**src/rtl/pipeline_hazard_controller.sv**
```systemverilog
// Pipeline sequencer: drives PC and pipeline-register write_en/clear so all stages
// advance, stall or flush together; tracks halt and saturating stall/flush counters.
module pipeline_hazard_controller #(
  parameter int CNT_W = 16
) (
  input  logic             clk,
  input  logic             rst,
  input  logic [3:0]       id_Rs,
  input  logic [3:0]       id_Rt,
  input  logic             id_use_Rs,
  input  logic             id_use_Rt,
  input  logic             ex_MemRead,
  input  logic [3:0]       ex_Rd,
  input  logic             mem_Branch,
  input  logic             mem_taken,
  input  logic             mem_call,
  input  logic             mem_ret,
  input  logic             mem_req,
  input  logic             mem_ready,
  input  logic             wb_run,
  output logic             pc_write_en,
  output logic             pc_redirect,
  output logic             ifid_write_en,
  output logic             ifid_clear,
  output logic             idex_write_en,
  output logic             idex_clear,
  output logic             exmem_write_en,
  output logic             exmem_clear,
  output logic             memwb_write_en,
  output logic             memwb_clear,
  output logic             halted,
  output logic [CNT_W-1:0] stall_cnt,
  output logic [CNT_W-1:0] flush_cnt,
  output logic [1:0]       state_dbg
);

  typedef enum logic [1:0] {
    INIT     = 2'd0,
    RUN      = 2'd1,
    MEM_WAIT = 2'd2,
    HALT     = 2'd3
  } state_t;

  localparam logic [CNT_W-1:0] CNT_ONE = {{(CNT_W-1){1'b0}}, 1'b1};
  localparam logic [CNT_W-1:0] CNT_MAX = {CNT_W{1'b1}};

  state_t state, state_next;
  logic   stall_inc, flush_inc;
  logic   redirect, load_use;

  assign state_dbg = state;

  // Memory handshake: mem_req marks an access in MEM; it completes in the cycle
  // mem_ready is high, and every cycle with mem_req=1 and mem_ready=0 freezes the pipe.
  assign redirect = (mem_Branch & mem_taken) | mem_call | mem_ret;
  assign load_use = ex_MemRead && (ex_Rd != 4'd0) &&
                    ((id_use_Rs && (id_Rs == ex_Rd)) || (id_use_Rt && (id_Rt == ex_Rd)));

  always_ff @(posedge clk or posedge rst) begin
    if (rst) begin
      state     <= INIT;
      halted    <= 1'b0;
      stall_cnt <= '0;
      flush_cnt <= '0;
    end else begin
      state  <= state_next;
      halted <= (state_next == HALT);
      if (stall_inc && (stall_cnt != CNT_MAX)) stall_cnt <= stall_cnt + CNT_ONE;
      if (flush_inc && (flush_cnt != CNT_MAX)) flush_cnt <= flush_cnt + CNT_ONE;
    end
  end

  always_comb begin
    state_next     = state;
    stall_inc      = 1'b0;
    flush_inc      = 1'b0;
    pc_write_en    = 1'b0;
    pc_redirect    = 1'b0;
    ifid_write_en  = 1'b0;
    ifid_clear     = 1'b0;
    idex_write_en  = 1'b0;
    idex_clear     = 1'b0;
    exmem_write_en = 1'b0;
    exmem_clear    = 1'b0;
    memwb_write_en = 1'b0;
    memwb_clear    = 1'b0;
    case (state)
      INIT: begin
        ifid_clear  = 1'b1;
        idex_clear  = 1'b1;
        exmem_clear = 1'b1;
        memwb_clear = 1'b1;
        state_next  = RUN;
      end
      RUN, MEM_WAIT: begin
        if (!wb_run) begin
          state_next = HALT;
        end else if (mem_req && !mem_ready) begin
          state_next = MEM_WAIT;
          stall_inc  = 1'b1;
        end else if (redirect) begin
          // Redirect outranks load-use: the stalled ID instruction is flushed anyway.
          pc_write_en    = 1'b1;
          pc_redirect    = 1'b1;
          ifid_clear     = 1'b1;
          idex_clear     = 1'b1;
          exmem_clear    = 1'b1;
          memwb_write_en = 1'b1;
          flush_inc      = 1'b1;
          state_next     = RUN;
        end else if (load_use) begin
          idex_clear     = 1'b1;
          exmem_write_en = 1'b1;
          memwb_write_en = 1'b1;
          stall_inc      = 1'b1;
          state_next     = RUN;
        end else begin
          pc_write_en    = 1'b1;
          ifid_write_en  = 1'b1;
          idex_write_en  = 1'b1;
          exmem_write_en = 1'b1;
          memwb_write_en = 1'b1;
          state_next     = RUN;
        end
      end
      HALT: state_next = HALT;
      default: state_next = INIT;
    endcase
  end

endmodule
```
**config.mk**
```make
export PLATFORM = ihp-sg13g2
export DESIGN_NAME = pipeline_hazard_controller
export DESIGN_NICKNAME = d
export VERILOG_FILES = /design/src/rtl/pipeline_hazard_controller.sv
export SDC_FILE = /design/constraint.sdc
export NUM_CORES = 1
export LEC_CHECK = 0
export BUFFER_PORTS_ARGS = -buffer_cell sg13g2_buf_4
export CAP_MARGIN = 20
export CORE_MARGIN = 20
export CORE_UTILIZATION = 52
export CTS_BUF_LIST = sg13g2_buf_4 sg13g2_buf_8
export DETAILED_ROUTE_END_ITERATION = 8
export PLACE_DENSITY = 0.83
export SLEW_MARGIN = 20
export SYNTH_ARGS = -nofsm -noshare
export SYNTH_HDL_FRONTEND = slang
export SYNTH_SLANG_ARGS = --single-unit
```
**constraint.sdc**
```tcl
create_clock -name clk -period 1.9 [get_ports clk]
set_clock_uncertainty 0.05 [all_clocks]
set_input_delay 0.475 -clock clk [delete_from_list [all_inputs] [get_ports clk]]
set_output_delay 0.475 -clock clk [all_outputs]
set_load 0.005 [all_outputs]
```
==> summary.txt, run 1 <==
Outcome
  • Outcome: complete, no violations

Yosys
  • Synth area leader: dfrbpq_1
  • Unique masters post-synth: 25
  • Seq/Total Area, Yosys: 52.8%
  • Syn Inst Count: 182
  • Main flop type after synthesis: dfrbpq_1
  • Share of the synthesized area in the top cell type: 52.8%
  • Synthesized area per cell: 17.9 um2
  • Syn_nets: 206
  • Synth area leaders: dfrbpq_1, xnor2_1, xor2_1
  • Yosys reg bits: 35
  • Synth Warn #: 1
  • Post-Syn Area: 0.00325 mm2

Die
  • Initial Util: 54.6%
  • Die W: 119 um
  • Die Height: 119 um
  • Core area: 0.00595 mm2
  • Num tapcells: 0
  • IO Pins: 69
  • DIE AREA: 0.0142 mm2
  • Row count: 20

Route
  • Metal3 WL: 3120 um
  • DRT iter0 DRCs: 62
  • Metal2 Wirelength: 3450 um
  • Drt wl/cell: 24.1 um
  • DRC viols: 0
  • Routed wl Metal4: 15 um
  • Final wirelength: 6580 um
  • DR vias/cell: 5.36
  • Drt first pass iters: 4
  • Final ANT Viol Nets: 0
  • Total number of vias: 1462

STA
  • Final Hold Vio Count: 0
  • Worst Tran Pin Value: 0.297 ns
  • FMAX: 550 MHz
  • Final critical-path required period: 1.82 ns
  • Tcrit/Tclk final: 95.7%
  • Worst slew margin: 88.2%
  • RSZ-0062 raised after global routing: false
  • Setup TNS: 0 ns
  • Final hold slack: 0.247 ns
  • Pins over their fanout limit: 0
  • Max Slew Vio Count: 0
  • Setup-failing EPs final: 0

Cells and area
  • Sequential cell area: 0.00171 mm2
  • Multi-input logic area: 0.00145 mm2
  • Fin nets: 294
  • Area Growth Syn to Fin: 37.2%
  • Final Cell Area: 0.00446 mm2
  • Antenna fix cells: 0
  • Final Util: 74.9%
  • Filler Cells Inserted: 274
  • Layout cell share with drive strength beyond 1: 28.9%

Power
  • Share of power burned in registers: 69.9%
  • Tot Pwr: 0.00143 W
  • Internal cell power: 0.00122 W
  • Sw Share: 15.0%
  • PwrDens: 322 mW/mm2
  • Max IR drop VDD: 2.11 mV
  • Logic gate share of total power: 5.4%
  • Leak Pwr: 128 nW
  • Switching power: 0.000214 W
  • Clock power share: 24.8%

GRT
  • Total Routing Usage GR: 6.71%
  • GRT overflow: 0
  • Largest net degree at the start of global routing: 9
  • First-pass GRT wire length: 10200 um
  • Number of global-route vias before repair: 1571
  • Antenna violations before repair: 0

Critical path
  • CP Class: input pin to output pin
  • Crit path required time: 1.37 ns
  • WP data arrival: 1.29 ns
  • CP Max Fanout: 4
  • Crit. End Element: output pin
  • Startpoint Class: input pin
  • Reg2Reg Setup Slack: 0.41 ns

Clock network
  • Clock Sinks: 35
  • Clk buf depth: 2
  • Clk slew on worst S/H paths: 0.04 ns
  • Worst-Skew Late Latency: 0.22 ns
  • Clock Root Buffer: buf_4
  • H-tree depth: 3
  • Post-CTS sizing: 0
  • Total CTS buffers: 9
  • Post-CTS Setup Bufs: 0
  • Hold buffer count at cts: 0
  • CTS tree: done

Place
  • Post-DP HPWL: 5430 um
  • Port-buffer cells: 68
  • Placed Area: 0.00429 mm2
  • Final Wtd Congestion: 0.594

Min path
  • Hold Path Class: flip-flop to flip-flop

Run
  • Max-cap violations: 0
[cells by family after synthesis]
| group | count (synthesis) | share of synthesized area [%] |
|---|---|---|
| DFF | 35 | 52.8 |
| and+or+nand+nor | 83 | 23.4 |
| AOI/OAI and AO/OA | 12 | 3.96 |
| xor gates and xnor gates | 35 | 15.6 |
| buffers and inverters | 14 | 2.57 |
| muxes | 3 | 1.68 |
[layout make-up]
| type | count | share of cell area, % |
|---|---|---|
| multi-input combinational | 133 | 32.6 |
| timing repair buffer | 80 | 24.1 |
| clock inverter | 5 | 0.611 |
| clock buffer | 9 | 2.93 |
| sequential | 35 | 38.5 |
| inverter | 11 | 1.34 |
[cell usage after synthesis, types with 4 or more instances]
library cell,count
inv_1,11
xor2_1,16
nand2_1,18
nor2_1,15
a21oi_1,5
nand2b_1,6
dfrbpq_1,35
nand3_1,13
xnor2_1,19
nor4_1,4
nand4_1,7
and2_1,4
[flip-flops by register name (all words and copies together), names as in the netlist]
register	cells
stall_cnt	16
flush_cnt	16
state_dbg	2
halted	1
[through the flow]
step	cells	setup slack, ns
4_1_cts	271	0.0795
5_1_grt	273	0.0106
3_3_place_gp	257	0.0921
2_1_floorplan	182	0.219
3_5_place_dp	257	0.0680
6_report	273	0.0824
[path summary, 6_finish.rpt]
check / from / endpoint / cells past startpoint
setup reg to reg: stall_cnt[1]$_DFFE_PP0P_ / stall_cnt[12]$_DFFE_PP0P_ / 8
hold / removal: flush_cnt[10]$_DFFE_PP0P_ / flush_cnt[10]$_DFFE_PP0P_ / 1
min in group asynchronous: rst / state_dbg[1]$_DFF_PP0_ / 2
hold reg to reg: flush_cnt[10]$_DFFE_PP0P_ / flush_cnt[10]$_DFFE_PP0P_ / 1
setup / recovery: ex_Rd[1] / idex_clear / 7
max in group asynchronous: rst / flush_cnt[2]$_DFFE_PP0P_ / 3
[power by group through the flow]
| stage | registers, W | clock network [W] | logic [W] |
|---|---|---|---|
| 2_1_floorplan | 0.00101 | 0 | 0.0000278 |
| 3_3_place_gp | 0.00101 | 0 | 0.0000758 |
| 3_5_place_dp | 0.00101 | 0 | 0.0000773 |
| 4_1_cts | 0.00100 | 0.000361 | 0.0000775 |
| 5_1_grt | 0.00100 | 0.000389 | 0.0000832 |
| 6_report | 0.00100 | 0.000355 | 0.0000768 |
[placed cells by master, fill, tap and decap left out]
| master | synthesis | layout |
|---|---|---|
| nor3_1 | 3 | 3 |
| a21oi_1 | 5 | 5 |
| nand2_1 | 18 | 18 |
| and2_1 | 4 | 4 |
| nand3_1 | 13 | 13 |
| mux2_1 | 3 | 3 |
| nor2_1 | 15 | 15 |
| a22oi_1 | 2 | 2 |
| inv_1 | 11 | 16 |
| o21ai_1 | 2 | 2 |
| buf_4 | 0 | 77 |
| nor4_2 | 1 | 1 |
| nor4_1 | 4 | 4 |
| dfrbpq_1 | 35 | 35 |
| xnor2_1 | 19 | 19 |
| nor3_2 | 1 | 1 |
| buf_1 | 2 | 12 |
| nand4_1 | 7 | 7 |
| and4_1 | 3 | 3 |
| a221oi_1 | 3 | 3 |
| or2_1 | 2 | 2 |
| xor2_1 | 16 | 16 |
| and3_1 | 3 | 3 |
| nor2b_1 | 3 | 3 |
| nand2b_1 | 6 | 6 |
[routing by layer]
layer | track usage [%] | vias to the layer above | part of all wire, %
Metal5 | 0 | - | 0
Metal4 | 0 | 0 | 0.23
Metal3 | 10.9 | 4 | 47
Metal2 | 16.7 | 635 | 52
Metal1 | - | 823 | -
[worst max-delay path: stages]
cell and delay (ns):
buf_4 0.07, nor4_1 0.19, nor4_1 0.09, a22oi_1 0.16
a221oi_1 0.11, or2_1 0.12, buf_4 0.08
Power figures use the tool's default switching activity.
==> run 2, diff against run 1 <==
--- a/config.mk
+++ b/config.mk
@@ -9,3 +9,3 @@
 export CAP_MARGIN = 20
-export CORE_MARGIN = 20
+export CORE_MARGIN = 30
 export CORE_UTILIZATION = 52
==> constraint.sdc (replaced) <==
create_clock -name clk -period 1.9 [get_ports clk]
set_clock_uncertainty 0.05 [all_clocks]
set_input_delay 0.095 -clock clk [delete_from_list [all_inputs] [get_ports clk]]
set_output_delay 0.095 -clock clk [all_outputs]
set_load 0.005 [all_outputs]
==> summary.txt, run 2 (synthesis results as in run 1) <==
Clock network
  • Worst-Skew Late Latency: 0.22 ns
  • CTS tree: done
  • Total CTS buffers: 9
  • Clk buf depth: 2
  • Post-CTS sizing: 0
  • Clock Sinks: 35
  • Clk slew on worst S/H paths: 0.04 ns
  • H-tree depth: 3
  • Post-CTS Setup Bufs: 0
  • Clock Root Buffer: buf_4

Power
  • Leak Pwr: 128 nW
  • Max IR drop VDD: 1.67 mV
  • PwrDens: 323 mW/mm2
  • Tot Pwr: 0.00143 W

STA
  • Pins over their fanout limit: 0
  • Setup TNS: 0 ns
  • Final critical-path required period: 1.60 ns
  • Setup-failing EPs final: 0
  • Tcrit/Tclk final: 84.3%
  • Final Hold Vio Count: 0
  • Max Slew Vio Count: 0
  • RSZ-0062 raised after global routing: false
  • Worst slew margin: 79.9%
  • Worst Tran Pin Value: 0.504 ns
  • FMAX: 625 MHz

Die
  • Core area: 0.00595 mm2
  • DIE AREA: 0.0193 mm2
  • Num tapcells: 0
  • IO Pins: 69
  • Die W: 139 um
  • Initial Util: 54.6%
  • Die Height: 139 um
  • Row count: 20

Cells and area
  • Final Util: 74.6%
  • Filler Cells Inserted: 269
  • Antenna fix cells: 0
  • Most common cell after layout, fill and taps aside: buf_4
  • Multi-input logic area: 0.00145 mm2
  • Layout cell share with drive strength beyond 1: 29.4%
  • Commonest non-fill, non-tap cells in the layout: buf_4, dfrbpq_1, xnor2_1, nand2_1
  • Area Growth Syn to Fin: 36.6%
  • Sequential cell area: 0.00171 mm2
  • Fin nets: 290

Critical path
  • WP data arrival: 1.64 ns
  • CP Class: flip-flop to flip-flop
  • CP Max Fanout: 8
  • Critical-path top delay cell: nor4_2
  • Critical path, cell by cell: xor2_1 -> nand3_1 -> nor4_2 -> nand3_1 -> nor2_1 -> xor2_1
  • Max incr delay on CP: 0.27 ns
  • Startpoint Class: flip-flop
  • Crit path required time: 1.94 ns
  • Crit. End Element: flip-flop

Route
  • Drt first pass iters: 4
  • Drt wl/cell: 26.6 um
  • Final ANT Viol Nets: 0
  • Routed wl Metal4: 26 um
  • DRC viols: 0
  • Final wirelength: 7170 um
  • DR top layer: Metal4
  • Total number of vias: 1513
  • DRT iter0 DRCs: 75
  • Metal2 Wirelength: 3600 um
  • DR vias/cell: 5.62
  • Metal3 WL: 3540 um

GRT
  • GRT overflow: 0
  • First-pass GRT wire length: 10700 um
  • Total Routing Usage GR: 5.11%
  • Largest net degree at the start of global routing: 9
  • Number of global-route vias before repair: 1506
  • Antenna violations before repair: 0

Min path
  • Hold Path Class: input pin to flip-flop

Outcome
  • Outcome: complete, no violations

Run
  • Max-cap violations: 0

Place
  • Port-buffer cells: 68
  • Final Wtd Congestion: 0.582
  • Post-DP HPWL: 6090 um
## run 2: cell types whose count changed in the layout (fill, tap and decap cells not counted)
cell	previous run	this run
buf_1	12	7
dlygate4sd3_1	0	1
## run 2: stage by stage
step / area (um2) / hold WS, ns / instances / setup WS (ns)
finish: 4440 / 0.0330 / 269 / 0.299
global route: 4440 / 0.0157 / 269 / 0.167
floorplan: 3250 / 0.121 / 182 / 0.529
detailed placement: 4260 / 0.218 / 254 / 0.311
global placement: 4260 / 0.219 / 254 / 0.367
CTS: 4440 / 0.0265 / 269 / 0.301
## run 2: worst paths after layout
path	to	cells after the start	from	slack, ns
max	flush_cnt[11]$_DFFE_PP0P_	6	state_dbg[1]$_DFF_PP0_	0.30
min	state_dbg[0]$_DFF_PP0_	3	mem_ready	0.03
max reg2reg	flush_cnt[11]$_DFFE_PP0P_	6	state_dbg[1]$_DFF_PP0_	0.30
min reg2reg	stall_cnt[9]$_DFFE_PP0P_	1	stall_cnt[9]$_DFFE_PP0P_	0.25
max in group asynchronous	flush_cnt[4]$_DFFE_PP0P_	3	rst	1.39
min in group asynchronous	flush_cnt[7]$_DFFE_PP0P_	2	rst	0.10
## run 2: worst max-delay path, delay by kind of cell (launching register included)
family | cells | cell delay [ns]
xor gates and xnor gates | 2 | 0.28
DFF | 1 | 0.26
and+or+nand+nor | 4 | 0.88
## run 2: per-layer routing
metal   vias to the layer above  track usage [%]
Metal5                        -                0
Metal4                        0                0
Metal3                       12             9.12
Metal2                      685             11.6
Metal1                      816                -
## run 2: cell type report
| class | count | area share [%] |
|---|---|---|
| Clock buffer | 9 | 2.94 |
| Clock inverter | 5 | 0.613 |
| Inverter | 11 | 1.35 |
| Multi-Input combinational cell | 133 | 32.7 |
| Sequential cell | 35 | 38.6 |
| Timing Repair Buffer | 76 | 23.8 |
## run 2: report_power, final
| group | internal [W] | switching [W] | total [W] |
|---|---|---|---|
| logic | 0.0000458 | 0.0000320 | 0.0000779 |
| clock network | 0.000181 | 0.000170 | 0.000351 |
| registers | 0.000994 | 0.00000918 | 0.00100 |
| total | 0.00122 | 0.000211 | 0.00143 |
## run 2: what timing repair did
action                                  4_1_cts  5_1_grt
hold buffers                                  1        0
endpoints found under the setup margin        0        0
endpoints found under the hold margin         1        0
==> run 3, diff against run 2 <==
- clock period: 1.9 -> 1.5 ns (I/O delays scaled with it)
==> summary.txt, run 3 (synthesis results as in run 1) <==
Clock network
  • Clk buf depth: 2
  • Post-CTS sizing: 0
  • Total CTS buffers: 9
  • Clock Root Buffer: buf_4
  • CTS tree: done
  • H-tree depth: 3
  • Worst-Skew Late Latency: 0.22 ns
  • Clock Sinks: 35
  • Clk slew on worst S/H paths: 0.04 ns

Die
  • IO Pins: 69
  • Die Height: 139 um
  • Num tapcells: 0
  • Core area: 0.00595 mm2
  • Row count: 20
  • Die W: 139 um
  • Initial Util: 54.6%
  • DIE AREA: 0.0193 mm2

Critical path
  • Crit. End Element: flip-flop
  • Max incr delay on CP: 0.25 ns
  • WP data arrival: 1.44 ns
  • Startpoint Class: flip-flop
  • CP startpoint: stall_cnt[0]$_DFFE_PP0P_
  • Reg-to-Reg Start: stall_cnt[0]$_DFFE_PP0P_
  • Reg2Reg Setup Slack: 0.11 ns
  • Crit path required time: 1.55 ns
  • CP Max Fanout: 8
  • R2r endpoint: stall_cnt[11]$_DFFE_PP0P_
  • Worst R2R Path Depth: 8
  • Critical path capture point: stall_cnt[11]$_DFFE_PP0P_
  • Critical-path top delay cell: dfrbpq_1
  • CP Class: flip-flop to flip-flop
  • Critical path, cell by cell: and4_1 -> nand2_1 -> nor3_1 -> a221oi_1 -> buf_1 -> buf_1 -> nand2_1 -> xnor2_1

GRT
  • Gr busiest metal: Metal2
  • Metal4 Resource Use GR: 0%
  • Antenna violations before repair: 0
  • Number of global-route vias before repair: 1630
  • Total Routing Usage GR: 5.38%
  • GRT Metal2 Usage: 13.2%
  • First-pass GRT wire length: 11300 um
  • Largest net degree at the start of global routing: 9
  • GRT overflow: 0
  • GR Util Metal3: 8.85%

STA
  • Final critical-path required period: 1.39 ns
  • RSZ-0062 raised after global routing: false
  • Worst Tran Pin Value: 0.267 ns
  • Worst slew margin: 89.4%
  • FMAX: 721 MHz
  • Tcrit/Tclk final: 92.5%
  • Final Hold Vio Count: 0
  • Final hold slack: 0.0247 ns
  • Max Slew Vio Count: 0
  • Setup TNS: 0 ns
  • Pins over their fanout limit: 0
  • Setup-failing EPs final: 0

Cells and area
  • Most common cell after layout, fill and taps aside: buf_4
  • Fin nets: 299
  • Commonest non-fill, non-tap cells in the layout: buf_4, dfrbpq_1, xnor2_1, nand2_1
  • Antenna fix cells: 0
  • Layout cell share with drive strength beyond 1: 28.8%
  • Finished Layout Cells: 278
  • Area Growth Syn to Fin: 39.1%

Min path
  • Hold Path Class: input pin to flip-flop

Power
  • PwrDens: 404 mW/mm2
  • Max IR drop VDD: 3.17 mV
  • Tot Pwr: 0.00182 W
  • Leak Pwr: 124 nW

Route
  • DRC viols: 0
  • Drt first pass iters: 4
  • DRT iter0 DRCs: 52
  • DR vias/cell: 5.47
  • Total number of vias: 1520
  • Final ANT Viol Nets: 0
  • Final wirelength: 7450 um
  • Drt wl/cell: 26.8 um

Outcome
  • Outcome: complete, no violations

Run
  • Max-cap violations: 0

Place
  • Post-DP HPWL: 6230 um
  • Dpl cells: 262
  • Final Wtd Congestion: 0.582
  • Port-buffer cells: 68
[run 3: changes by cell type in the layout (fill, tap and decap cells not counted), sizes merged]
cell and change:
buf +8, dlygate4sd3 +1
[run 3: through the flow]
step           cell area (um2)  util, %  setup slack (ns)
2_1_floorplan             3250        -             0.129
3_3_place_gp              4330     72.7             0.151
3_5_place_dp              4330     72.7             0.127
4_1_cts                   4520     75.9             0.111
5_1_grt                   4520     75.9          0.000206
6_report                  4520     75.9             0.113
[run 3: where the power goes]
part / internal, W / switching [W] / total (W)
Sequential: 0.00126 / 0.0000112 / 0.00127
Combinational: 0.0000607 / 0.0000426 / 0.000103
Clock: 0.000229 / 0.000221 / 0.000450
[run 3: worst min-delay path by stage]
stage | from | to | slack [ns] | cells after the start
CTS | mem_req | state_dbg[0]$_DFF_PP0_ | 0.02 | 3
global route | mem_req | state_dbg[0]$_DFF_PP0_ | 0.006 | 3
global placement | wb_run | halted$_DFF_PP0_ | 0.20 | 2
finish | mem_req | state_dbg[0]$_DFF_PP0_ | 0.02 | 3
detailed placement | wb_run | halted$_DFF_PP0_ | 0.21 | 2
floorplan | wb_run | halted$_DFF_PP0_ | 0.10 | 1
[run 3: worst max-delay path: cells and delay by family, from the launching register on]
| family | cells | cell delay [ns] |
|---|---|---|
| buffers and inverters | 2 | 0.28 |
| AOI/OAI and AO/OA | 1 | 0.11 |
| xor gates and xnor gates | 1 | 0.08 |
| DFF | 1 | 0.25 |
| and+or+nand+nor | 4 | 0.50 |
[run 3: layout make-up]
cell class | instances | area, um2
Sequential cell | 35 | 1710
Multi-Input combinational cell | 133 | 1450
Fill cell | 266 | 1430
Timing Repair Buffer | 85 | 1140
Clock buffer | 9 | 131
Inverter | 11 | 59.9
Clock inverter | 5 | 27.2
[run 3: per-layer routing]
| metal | wire length, um | up-vias |
|---|---|---|
| Metal5 | 0 | - |
| Metal4 | 140 | 0 |
| Metal3 | 3440 | 13 |
| Metal2 | 3870 | 671 |
| Metal1 | - | 836 |
[run 3: repair_timing]
action,CTS,global route
hold buffers,2,0
endpoints found under the hold margin,2,0
setup buffers,0,0
